`config.mk`:
```
export PLATFORM = asap7
export DESIGN_NAME = mac_unit_flat
export DESIGN_NICKNAME = d
export VERILOG_FILES = /design/src/rtl/mac_if.sv /design/src/rtl/mac_unit.sv /design/src/flat_wrapper.sv
export SDC_FILE = /design/constraint.sdc
export NUM_CORES = 2
export LEC_CHECK = 0
export BUFFER_PORTS_ARGS = -buffer_cell BUFx2_ASAP7_75t_R
export CORE_UTILIZATION = 58
export CORNER = TC
export DETAILED_ROUTE_END_ITERATION = 6
export HOLD_SLACK_MARGIN = 3.0
export PLACE_DENSITY = 0.92
export SYNTH_ARGS = -nofsm -noshare
export SYNTH_HDL_FRONTEND = slang
export SYNTH_SLANG_ARGS = --single-unit
```
`constraint.sdc`:
```
# times in ps, capacitances in fF
create_clock -name clk -period 930 [get_ports clk]
set_input_delay 93 -clock clk [delete_from_list [all_inputs] [get_ports clk]]
set_output_delay 93 -clock clk [all_outputs]
set_load 0.5 [all_outputs]
```
`src/rtl/mac_if.sv`:
```
// mac_unit request/result bundle.
// master drives operands, slave returns results.
interface mac_if #(
  parameter int WIDTH = 32
);
  logic             start;
  logic [2:0]       mode;
  logic             set_flags;
  logic [WIDTH-1:0] op_a;
  logic [WIDTH-1:0] op_b;
  logic [WIDTH-1:0] acc_hi;
  logic [WIDTH-1:0] acc_lo;
  logic             busy;
  logic             done;
  logic [WIDTH-1:0] result_hi;
  logic [WIDTH-1:0] result_lo;
  logic             flag_n;
  logic             flag_z;

  modport master (
    output start, mode, set_flags,
    output op_a, op_b, acc_hi, acc_lo,
    input  busy, done,
    input  result_hi, result_lo,
    input  flag_n, flag_z
  );

  modport slave (
    input  start, mode, set_flags,
    input  op_a, op_b, acc_hi, acc_lo,
    output busy, done,
    output result_hi, result_lo,
    output flag_n, flag_z
  );
endinterface

```
`src/rtl/mac_unit.sv`:
```
// Iterative multiply-accumulate, STEP multiplier
// bits per cycle with early exit on zero.
module mac_unit #(
  parameter int WIDTH = 32,
  parameter int STEP  = 8
) (
  input logic clk,
  input logic reset_n,
  mac_if.slave bus
);

  localparam int W2 = 2 * WIDTH;

  if (STEP < 1 || (WIDTH % STEP) != 0) begin : g_bad_step
    $error("mac_unit: STEP must divide WIDTH");
  end

  typedef enum logic [1:0] {
    IDLE,
    MULT,
    FINISH
  } state_t;

  state_t state;
  state_t state_nxt;

  logic [2:0]       mode_q;
  logic             sf_q;
  logic [W2-1:0]    acc_q;
  logic             neg_q;
  logic [W2-1:0]    ma_q;
  logic [WIDTH-1:0] mb_q;
  logic [W2-1:0]    prod_q;

  logic             done_q;
  logic [WIDTH-1:0] res_hi_q;
  logic [WIDTH-1:0] res_lo_q;
  logic             fn_q;
  logic             fz_q;

  logic             accept;
  logic             in_signed;
  logic             a_neg;
  logic             b_neg;
  logic [WIDTH-1:0] mag_a;
  logic [WIDTH-1:0] mag_b;

  logic [STEP-1:0]  digit;
  logic [W2-1:0]    term;
  logic [WIDTH-1:0] mb_nxt;
  logic             last;

  logic             is_long;
  logic             long_acc;
  logic             short_acc;
  logic [W2-1:0]    full;
  logic [W2-1:0]    long_sum;
  logic [WIDTH-1:0] short_lo;
  logic [WIDTH-1:0] fin_hi;
  logic [WIDTH-1:0] fin_lo;
  logic             fin_n;
  logic             fin_z;

  assign accept = (state == IDLE) && bus.start;

  // Operand magnitudes; only SMULL/SMLAL are signed.
  always_comb begin
    in_signed = bus.mode[2] & bus.mode[1];
    a_neg     = in_signed & bus.op_a[WIDTH-1];
    b_neg     = in_signed & bus.op_b[WIDTH-1];
    mag_a     = a_neg ? -bus.op_a : bus.op_a;
    mag_b     = b_neg ? -bus.op_b : bus.op_b;
  end

  // One radix-2^STEP partial product per MULT cycle.
  always_comb begin
    digit  = mb_q[STEP-1:0];
    term   = ma_q * W2'(digit);
    mb_nxt = mb_q >> STEP;
    last   = (mb_nxt == '0);
  end

  // Sign fix-up, accumulate and flag generation.
  always_comb begin
    is_long   = mode_q[2];
    long_acc  = mode_q[2] & mode_q[0];
    short_acc = (mode_q == 3'd1);
    full      = neg_q ? -prod_q : prod_q;
    long_sum  = full + (long_acc ? acc_q : '0);
    short_lo  = full[WIDTH-1:0]
              + (short_acc ? acc_q[WIDTH-1:0] : '0);
    fin_hi    = is_long ? long_sum[W2-1:WIDTH] : '0;
    fin_lo    = is_long ? long_sum[WIDTH-1:0] : short_lo;
    fin_n     = is_long ? fin_hi[WIDTH-1] : fin_lo[WIDTH-1];
    fin_z     = ({fin_hi, fin_lo} == '0);
  end

  // State register.
  always_ff @(posedge clk or negedge reset_n) begin
    if (!reset_n) state <= IDLE;
    else          state <= state_nxt;
  end

  // Next-state logic.
  always_comb begin
    state_nxt = state;
    unique case (state)
      IDLE:    if (accept) state_nxt = MULT;
      MULT:    if (last) state_nxt = FINISH;
      FINISH:  state_nxt = IDLE;
      default: state_nxt = IDLE;
    endcase
  end

  // State-derived outputs.
  always_comb begin
    bus.busy = (state != IDLE);
  end

  // Operand capture and iterative datapath.
  always_ff @(posedge clk or negedge reset_n) begin
    if (!reset_n) begin
      mode_q <= '0;
      sf_q   <= 1'b0;
      acc_q  <= '0;
      neg_q  <= 1'b0;
      ma_q   <= '0;
      mb_q   <= '0;
      prod_q <= '0;
    end else if (accept) begin
      mode_q <= bus.mode;
      sf_q   <= bus.set_flags;
      acc_q  <= {bus.acc_hi, bus.acc_lo};
      neg_q  <= a_neg ^ b_neg;
      ma_q   <= W2'(mag_a);
      mb_q   <= mag_b;
      prod_q <= '0;
    end else if (state == MULT) begin
      prod_q <= prod_q + term;
      ma_q   <= ma_q << STEP;
      mb_q   <= mb_nxt;
    end
  end

  // Result, flags and done pulse.
  always_ff @(posedge clk or negedge reset_n) begin
    if (!reset_n) begin
      done_q   <= 1'b0;
      res_hi_q <= '0;
      res_lo_q <= '0;
      fn_q     <= 1'b0;
      fz_q     <= 1'b0;
    end else begin
      done_q <= (state == FINISH);
      if (state == FINISH) begin
        res_hi_q <= fin_hi;
        res_lo_q <= fin_lo;
        if (sf_q) begin
          fn_q <= fin_n;
          fz_q <= fin_z;
        end
      end
    end
  end

  assign bus.done      = done_q;
  assign bus.result_hi = res_hi_q;
  assign bus.result_lo = res_lo_q;
  assign bus.flag_n    = fn_q;
  assign bus.flag_z    = fz_q;

endmodule

```
`src/flat_wrapper.sv`:
```
// flat-port wrapper written by rule: the top's interface ports become plain ports
module mac_unit_flat 
#(
  parameter int WIDTH = 32,
  parameter int STEP  = 8
)
  (clk, reset_n, bus_start, bus_mode, bus_set_flags, bus_op_a, bus_op_b, bus_acc_hi, bus_acc_lo, bus_busy, bus_done, bus_result_hi, bus_result_lo, bus_flag_n, bus_flag_z);
  mac_if #(.WIDTH(WIDTH)) bus_i ();
  input logic clk;
  input logic reset_n;
  input wire logic [$bits(bus_i.start)-1:0] bus_start;
  input wire logic [$bits(bus_i.mode)-1:0] bus_mode;
  input wire logic [$bits(bus_i.set_flags)-1:0] bus_set_flags;
  input wire logic [$bits(bus_i.op_a)-1:0] bus_op_a;
  input wire logic [$bits(bus_i.op_b)-1:0] bus_op_b;
  input wire logic [$bits(bus_i.acc_hi)-1:0] bus_acc_hi;
  input wire logic [$bits(bus_i.acc_lo)-1:0] bus_acc_lo;
  output wire logic [$bits(bus_i.busy)-1:0] bus_busy;
  output wire logic [$bits(bus_i.done)-1:0] bus_done;
  output wire logic [$bits(bus_i.result_hi)-1:0] bus_result_hi;
  output wire logic [$bits(bus_i.result_lo)-1:0] bus_result_lo;
  output wire logic [$bits(bus_i.flag_n)-1:0] bus_flag_n;
  output wire logic [$bits(bus_i.flag_z)-1:0] bus_flag_z;
  assign bus_i.start = bus_start;
  assign bus_i.mode = bus_mode;
  assign bus_i.set_flags = bus_set_flags;
  assign bus_i.op_a = bus_op_a;
  assign bus_i.op_b = bus_op_b;
  assign bus_i.acc_hi = bus_acc_hi;
  assign bus_i.acc_lo = bus_acc_lo;
  assign bus_busy = bus_i.busy;
  assign bus_done = bus_i.done;
  assign bus_result_hi = bus_i.result_hi;
  assign bus_result_lo = bus_i.result_lo;
  assign bus_flag_n = bus_i.flag_n;
  assign bus_flag_z = bus_i.flag_z;
  mac_unit #(.WIDTH(WIDTH), .STEP(STEP)) u_core (.clk(clk), .reset_n(reset_n), .bus(bus_i));
endmodule
```
`asap7_excerpts/config.mk`:
```
# Excerpt of asap7/config.mk
# A value set with ?= is a default, which the design's own settings replace.
export DONT_USE_CELLS          = *x1p*_ASAP7* *xp*_ASAP7*
export DONT_USE_CELLS          += SDF* ICG*
export IO_PLACER_H             ?= M4
export IO_PLACER_V             ?= M5
export PLACE_DENSITY ?= 0.60
export MIN_ROUTING_LAYER       ?= M2
export MIN_CLK_ROUTING_LAYER   ?= M4
export MAX_ROUTING_LAYER       ?= M7
```
`asap7_excerpts/tech.lef`:
```
# Excerpt of asap7/lef/asap7_tech_1x_201209.lef
LAYER M2
  TYPE ROUTING ;
  DIRECTION HORIZONTAL ;
  WIDTH 0.018 ;
  PITCH 0.045 0.036 ;
END M2
LAYER M3
  TYPE ROUTING ;
  DIRECTION VERTICAL ;
  PITCH 0.036 ;
  WIDTH 0.018 ;
END M3
LAYER M4
  TYPE ROUTING ;
  DIRECTION HORIZONTAL ;
  PITCH 0.048 ;
  WIDTH 0.024 ;
END M4
LAYER M5
  TYPE ROUTING ;
  DIRECTION VERTICAL ;
  PITCH 0.048 ;
  WIDTH 0.024 ;
END M5
LAYER M6
  TYPE ROUTING ;
  DIRECTION HORIZONTAL ;
  PITCH 0.064 ;
  WIDTH 0.032 ;
END M6
LAYER M7
  TYPE ROUTING ;
  DIRECTION VERTICAL ;
  PITCH 0.064 ;
  WIDTH 0.032 ;
  TYPE ROUTING ;
  DIRECTION VERTICAL ;
END M7
# Excerpt of asap7/lef/asap7sc7p5t_28_R_1x_220121a.lef
SITE asap7sc7p5t
  CLASS CORE ;
  SIZE 0.054 BY 0.270 ;
END asap7sc7p5t
```
`asap7_excerpts/setRC.tcl`:
```
# Excerpt of asap7/setRC.tcl
# Resistance in kohm and capacitance in fF, per um of wire. Final timing uses extracted values instead.
set_layer_rc -layer M2 -resistance 4.62311E-02 -capacitance 1.84542E-01
set_layer_rc -layer M3 -resistance 3.63251E-02 -capacitance 1.53955E-01
set_layer_rc -layer M4 -resistance 2.03083E-02 -capacitance 1.89434E-01
set_layer_rc -layer M5 -resistance 1.93005E-02 -capacitance 1.71593E-01
set_layer_rc -layer M6 -resistance 1.18619E-02 -capacitance 1.76146E-01
set_layer_rc -layer M7 -resistance 1.25311E-02 -capacitance 1.47030E-01
set_wire_rc -signal -resistance 3.23151E-02 -capacitance 1.73323E-01
set_wire_rc -clock -resistance 5.13971E-02 -capacitance 1.44549E-01
```
`asap7_excerpts/cells.lib`:
```
/* An excerpt, not the whole library; the values are those that the flow read. It holds, for a
   selection of cell families, the type with the most instances after synthesis. It also covers part
   of the worst setup path after synthesis. Some of that path's arcs have their delay table, in
   full. Of an arc's conditions, only those that set its delay on the path are kept. All files have
   the units and conditions of the first. Everything else is left out. */
/* asap7/lib/NLDM/asap7sc7p5t_INVBUF_RVT_TT_nldm_220122.lib.gz */
library (asap7sc7p5t_INVBUF_RVT_TT_nldm_211120) {
  delay_model : table_lookup;
  capacitive_load_unit (1,ff);
  leakage_power_unit : "1pW";
  time_unit : "1ps";
  voltage_unit : "1V";
  nom_temperature : 25;
  nom_voltage : 0.7;
  operating_conditions (PVT_0P7V_25C) {
    process : 1;
    temperature : 25;
    voltage : 0.7;
  }
  cell (INVx1_ASAP7_75t_R) {
    area : 0.04374;
    leakage_power () {
      value : 51.1588;
    }
    pin (Y) {
      direction : output;
      function : "!A";
    }
    pin (A) {
      direction : input;
      capacitance : 0.619928;
    }
  }
}
/* asap7/lib/NLDM/asap7sc7p5t_SIMPLE_RVT_TT_nldm_211120.lib.gz */
library (asap7sc7p5t_SIMPLE_RVT_TT_nldm_211120) {
  lu_table_template (delay_template_7x7_x1) {
    variable_1 : input_net_transition;
    variable_2 : total_output_net_capacitance;
  }
  cell (FAx1_ASAP7_75t_R) {
    area : 0.20412;
    leakage_power () {
      value : 212.189;
    }
    pin (CON) {
      direction : output;
      function : "(!A * !B) + (!A * !CI) + (!B * !CI)";
    }
    pin (SN) {
      direction : output;
      function : "(A * B * !CI) + (A * !B * CI) + (!A * B * CI) + (!A * !B * !CI)";
      timing () {
        related_pin : "CON";
        timing_sense : negative_unate;
        timing_type : combinational_fall;
        when : "(A * B * !CI)";
        cell_fall (delay_template_7x7_x1) {
          index_1 ("5, 10, 20, 40, 80, 160, 320");
          index_2 ("0.72, 1.44, 2.88, 5.76, 11.52, 23.04, 46.08");
          values ( \
            "9.12427, 12.398, 18.7909, 31.5272, 56.9556, 107.771, 209.391", \
            "10.8285, 14.1095, 20.6066, 33.3658, 58.81, 109.612, 211.192", \
            "14.0135, 17.6039, 24.0146, 36.8151, 62.3052, 113.18, 214.715", \
            "18.2866, 23.1746, 31.0126, 44.0089, 69.345, 120.212, 221.661", \
            "23.8213, 30.5483, 41.0534, 57.5739, 83.5708, 133.98, 235.823", \
            "30.8099, 39.9598, 54.6252, 76.8691, 110.184, 161.981, 263.522", \
            "39.1439, 51.6344, 71.6335, 102.424, 148.252, 215.907, 320.89" \
          );
        }
      }
    }
    pin (A) {
      direction : input;
      capacitance : 1.82696;
    }
    pin (B) {
      direction : input;
      capacitance : 1.99671;
    }
    pin (CI) {
      direction : input;
      capacitance : 1.49446;
    }
  }
  cell (NOR2x1_ASAP7_75t_R) {
    area : 0.08748;
    leakage_power () {
      value : 82.0628;
    }
    pin (Y) {
      direction : output;
      function : "(!A * !B)";
    }
    pin (A) {
      direction : input;
      capacitance : 1.00136;
    }
    pin (B) {
      direction : input;
      capacitance : 1.01718;
    }
  }
  cell (OR2x2_ASAP7_75t_R) {
    area : 0.08748;
    leakage_power () {
      value : 150.186;
    }
    pin (Y) {
      direction : output;
      function : "(A) + (B)";
      timing () {
        related_pin : "B";
        timing_sense : positive_unate;
        timing_type : combinational;
        cell_fall (delay_template_7x7_x1) {
          index_1 ("5, 10, 20, 40, 80, 160, 320");
          index_2 ("1.44, 2.88, 5.76, 11.52, 23.04, 46.08, 92.16");
          values ( \
            "22.7402, 26.1801, 31.8515, 41.8772, 60.9155, 98.477, 173.418", \
            "24.0987, 27.5225, 33.2169, 43.2571, 62.3079, 99.8879, 174.817", \
            "27.3217, 30.7461, 36.4453, 46.491, 65.5452, 103.114, 178.033", \
            "33.2661, 36.7419, 42.4701, 52.54, 71.5134, 109.112, 184.046", \
            "41.655, 45.286, 51.1951, 61.4608, 80.6826, 118.15, 193.069", \
            "53.1033, 57.0376, 63.2255, 73.6393, 92.5639, 130.781, 205.428", \
            "68.0405, 72.4828, 79.3239, 90.0236, 109.318, 146.76, 221.716" \
          );
        }
      }
    }
    pin (A) {
      direction : input;
      capacitance : 0.506717;
    }
    pin (B) {
      direction : input;
      capacitance : 0.520764;
    }
  }
}
```
## The excerpt's cells in the synthesized netlist

Instances and area:

| cell type | count | area (um^2) |
|---|---|---|
| INVx1 | 662 | 28.956 |
| OR2x2 | 412 | 36.042 |
| FAx1 | 409 | 83.485 |
| NOR2x1 | 344 | 30.093 |
| types not in the excerpt (36) | 3327 | 448.714 |
| all cells | 5154 | 627.290 |

## Cell delays on the worst setup path before layout

OpenSTA, ideal clock, no wires.

| start of the path | value |
|---|---|
| path kind | register to register |
| launch clock arrival | 0.0 ps |

Arc by arc:

| cell type | arc | edges | input transition (ps) | load capacitance (fF) | arc delay (ps) |
|---|---|---|---|---|---|
| DFFASRHQNx1 | CLK->QN | rise->fall | 0.0 | 2.59 | 63.6 |
| BUFx2 | A->Y | fall->fall | 36.1 | 6.26 | 38.2 |
| BUFx2 | A->Y | fall->fall | 25.7 | 5.20 | 32.9 |
| OR2x2 | B->Y | fall->fall | 22.1 | 1.49 | 28.1 |
| FAx1 | CI->SN | fall->rise | 11.7 | 1.82 | 56.0 |
| FAx1 | A->SN | rise->fall | 65.9 | 1.92 | 76.3 |
| XOR2x2 | A->Y | fall->fall | 53.6 | 2.00 | 42.1 |
| FAx1 | B->CON | fall->rise | 14.7 | 3.13 | 42.7 |
| FAx1 | CON->SN | rise->fall | 74.5 | 1.10 | 26.5 |
| INVx1 | A->Y | fall->rise | 38.0 | 1.49 | 20.4 |
| FAx1 | CI->CON | rise->fall | 23.3 | 1.79 | 26.4 |
| MAJx2 | C->Y | fall->fall | 37.5 | 0.96 | 35.0 |
| [2 not listed] | -- | -- | -- | -- | -- |
| OA31x2 | A3->Y | fall->fall | 16.1 | 1.58 | 27.0 |
| OA31x2 | A3->Y | fall->fall | 13.9 | 2.55 | 28.8 |
| OA211x2 | A1->Y | fall->fall | 17.2 | 1.95 | 36.0 |
| OA21x2 | A1->Y | fall->fall | 17.3 | 1.91 | 28.1 |
| OA21x2 | A2->Y | fall->fall | 12.9 | 1.42 | 26.0 |
| OA21x2 | A2->Y | fall->fall | 11.3 | 1.98 | 26.8 |
| OA21x2 | A2->Y | fall->fall | 13.2 | 1.39 | 26.0 |
| OR3x1 | B->Y | fall->fall | 11.2 | 1.08 | 30.6 |
| OR3x1 | C->Y | fall->fall | 14.4 | 0.39 | 28.3 |
| OA211x2 | B->Y | fall->fall | 9.8 | 0.84 | 35.1 |
| XNOR2x2 | B->Y | fall->rise | 13.5 | 0.47 | 28.6 |
| AO32x1 | A3->Y | rise->rise | 8.5 | 0.56 | 22.9 |

| end of the path | value |
|---|---|
| data arrival time | 895.8 ps |
| required time | 907.7 ps |
| setup slack | 11.9 ps |

==> flow_metrics.env <==
export IMPL_routedWlPerCell_um=2.602
export IMPL_fin_cells=5799
export IMPL_path_cells="BUFx10 -> OR2x2 -> FAx1 -> FAx1 -> INVx1 -> FAx1 -> INVx1 -> FAx1 -> BUFx3 -> XNOR2x2 -> OA211x2 -> OA31x2 -> OA31x2 -> OA211x2 -> OA21x2 -> OA21x2 -> OA21x2 -> OA21x2 -> OR3x1 -> OR3x1 -> OA211x2 -> XNOR2x2 -> AO32x1"
export IMPL_die_h_um=34.89
export IMPL_grt_pass1_wl_mm=23.26
export IMPL_area_growth_pct=5.548
export IMPL_die_area_mm2=0.001217
export IMPL_syn_area_per_cell_um2=0.1217
export IMPL_dp_cells=5737
export IMPL_synth_cell_types=40
export IMPL_drtIter0Drc=1765
export IMPL_num_vias=48760
export IMPL_critPathMaxFanout=58
export IMPL_cp_start_kind="flop"
export IMPL_cts_tree="built"
export IMPL_clock_sinks=298
export IMPL_critical_path_slowest_cell="DFFASRHQNx1"
export IMPL_tightest_slew_ps=403.5
export IMPL_h_tree_depth=1
export IMPL_wl_m4_mm=2.694
export IMPL_drtPass1Iterations=6
export IMPL_syn_area_um2=627.3
export IMPL_initial_core_util=0.5848
export IMPL_worstPathRequired_ps=1004
export IMPL_core_area_mm2=0.001073
export IMPL_grt_max_degree=145
export IMPL_worstPathArrival_ps=999
export IMPL_critPathKind="reg2reg"
export IMPL_post_route_util=0.6173
export IMPL_yosysSeqAreaShare=0.1801
export IMPL_layout_common_cells="INVx1 (660), OR2x2 (412), FAx1 (409)"
export IMPL_place_area_um2=650.2
export IMPL_maxSlewViolCount=71
export IMPL_setup_tns_ps=0
export IMPL_finalCritPeriodShare=0.9945
export IMPL_final_hold_viol_count=0
export IMPL_crit_family="compound AO/OA/AOI/OAI gates"
export IMPL_clockBufferDepth=3
export IMPL_synthCells=5154
export IMPL_holdPathStages=2
export IMPL_violations="max-slew violations"
export IMPL_finalClockSkew_ps=8.919
export IMPL_wirelength_mm=15.09
export IMPL_gp_congestion=0.6346
export IMPL_m2Wirelength_mm=4.494
export IMPL_cp_slowest_stage_delay_ps=73
export IMPL_die_x_um=34.89
export IMPL_wl_m3_mm=7.538
export IMPL_hold_path_class="in2reg"
export IMPL_clockRootBuffer="BUFx8"
export IMPL_final_cell_area_um2=662.1
export IMPL_overflow=0
export IMPL_grt_pass1_vias=43880
export IMPL_synth_seq_cells=298
export IMPL_layout_nets=6027
export IMPL_grtUsageTotal=0.1450
export IMPL_max_freq_mhz=1081
export IMPL_end_kind="flop"
export IMPL_viasPerCell=8.407
export IMPL_antenna_cells=0
export IMPL_fin_crit_ps=924.9
export IMPL_post_route_drc_count=0
export IMPL_ant_nets=0
export IMPL_io_pins=203
export IMPL_drive_above_1_share=0.3301
export IMPL_status="complete, but fails checks"
export IMPL_ys_warn_count=1
export IMPL_dp_hpwl_mm=12.11
export IMPL_clk_latency_ps=99
export IMPL_final_common_cell="INVx1"
export IMPL_r2r_cells=23
export IMPL_setup_viol=0
export IMPL_core_rowCount=121
export IMPL_cts_inserted_buffers=20
export IMPL_cp_num_cells=23
export IMPL_max_slew_margin_rel=-0.2609
export IMPL_clkTransAtPathRegs_ps=17
export IMPL_critPathBufInv=4
export IMPL_cap_violations=0
export IMPL_io_buffers=202
-- worst register-to-register path: stages (launching register included) --
cell and delay [ps]:
DFFASRHQNx1 73, BUFx10 38, OR2x2 47, FAx1 67, FAx1 63, INVx1 23, FAx1 50, INVx1 22
FAx1 55, BUFx3 29, XNOR2x2 38, OA211x2 35, OA31x2 29, OA31x2 31, OA211x2 39, OA21x2 31
OA21x2 28, OA21x2 29, OA21x2 27, OR3x1 32, OR3x1 30, OA211x2 35, XNOR2x2 29, AO32x1 23
-- synth_stat cells, drive strengths merged --
| cell type | instances | share of area |
|---|---|---|
| AO211 | 10 | 0.0037 |
| NOR2 | 344 | 0.048 |
| OA31 | 22 | 0.0077 |
| NAND2 | 209 | 0.029 |
| AO22 | 12 | 0.0025 |
| AOI211 | 24 | 0.0067 |
| MAJ | 115 | 0.024 |
| AND5 | 52 | 0.0097 |
| AND4 | 141 | 0.023 |
| AND2 | 258 | 0.036 |
| NAND3 | 31 | 0.0079 |
| OA22 | 6 | 0.0014 |
| TIEHI | 1 | 0.000070 |
| OR4 | 47 | 0.0076 |
| AOI221 | 3 | 0.00098 |
| NOR3 | 19 | 0.0049 |
| OR2 | 412 | 0.057 |
| BUF | 325 | 0.038 |
| AO221 | 39 | 0.0091 |
| OA33 | 1 | 0.00023 |
| OA211 | 46 | 0.0086 |
| OAI21 | 146 | 0.027 |
| DFFASRHQN | 298 | 0.18 |
| OA221 | 4 | 0.0015 |
| AND3 | 168 | 0.023 |
| INV | 662 | 0.046 |
| XNOR2 | 270 | 0.069 |
| AO31 | 37 | 0.014 |
| OAI22 | 81 | 0.019 |
| AOI22 | 17 | 0.0040 |
| OR3 | 223 | 0.031 |
| AO21 | 341 | 0.048 |
| XOR2 | 139 | 0.036 |
| OA21 | 118 | 0.019 |
| AOI21 | 53 | 0.0099 |
| AO32 | 55 | 0.010 |
| AO33 | 3 | 0.00070 |
| FA | 409 | 0.13 |
| OR5 | 13 | 0.0024 |
-- stage by stage --
| step | setup WS (ps) | hold slack (ps) |
|---|---|---|
| 4_1_cts | 1.285 | 4.003 |
| 3_5_place_dp | -8.633 | 57.43 |
| 6_report | 5.111 | 14.70 |
| 5_1_grt | -17.18 | 8.844 |
| 3_3_place_gp | 24.22 | 56.70 |
| 2_1_floorplan | 11.90 | 54.76 |
-- logic make-up after synthesis --
logic type	after synthesis	synth area share
XOR/XNOR	409	0.1046
AO/OA/AOI/OAI	1018	0.1935
adder cells (fa/ha/maj)	524	0.1571
other	1	0.00006973
buffers and inverters	987	0.08407
AND/OR/NAND/NOR	1917	0.2805
flip-flops	298	0.1801
-- flip-flops by register name, indices dropped and copies added (netlist names), 2 cells and up --
register and count:
u_core.mode_q 3, u_core.bus.result_hi 32, u_core.ma_q 64, u_core.prod_q 64
u_core.acc_q 64, u_core.bus.result_lo 32, u_core.mb_q 32, u_core.state 2
-- routing by layer --
layer,vias up,GRT usage,part of all wire
M6,2,0,0.00053
M3,5206,0.2996,0.50
M2,26540,0.3464,0.30
M5,16,0.02064,0.023
M7,-,0,0.00020
M4,333,0.04163,0.18
M1,16660,-,-
-- timing repair --
item,CTS,global route
pin swaps,1,21
endpoints found under the setup margin,6,15
hold buffers,1,0
gates resized for setup,0,7
endpoints found under the hold margin,5,0
setup buffers,1,24
-- area by class of cell --
class                   count  area, um2
multi-input cells        3868      461.6
inverters                 662      28.99
fillers                  4609      410.5
flip-flops and latches    298      113.0
repair buffers            335      27.99
tie cells                 298      13.03
well taps                 303      8.835
clock buffers              27      7.173
clock inverters             8      1.545
-- final timing paths --
check | from | to | slack, ps
setup / recovery | u_core.mb_q[0] | u_core.prod_q[38] | 5
hold / removal | bus_acc_hi[28] | u_core.acc_q[60] | 15
setup reg to reg | u_core.mb_q[0] | u_core.prod_q[38] | 5
hold reg to reg | u_core.bus.result_hi[4] | u_core.bus.result_hi[4] | 57
max in group asynchronous | reset_n | u_core.ma_q[3] | 697
min in group asynchronous | reset_n | u_core.acc_q[6] | 27
Power is left out: the tool's default activity adds up to more than one toggle a clock period on the data nets, which glitch-free logic cannot reach.
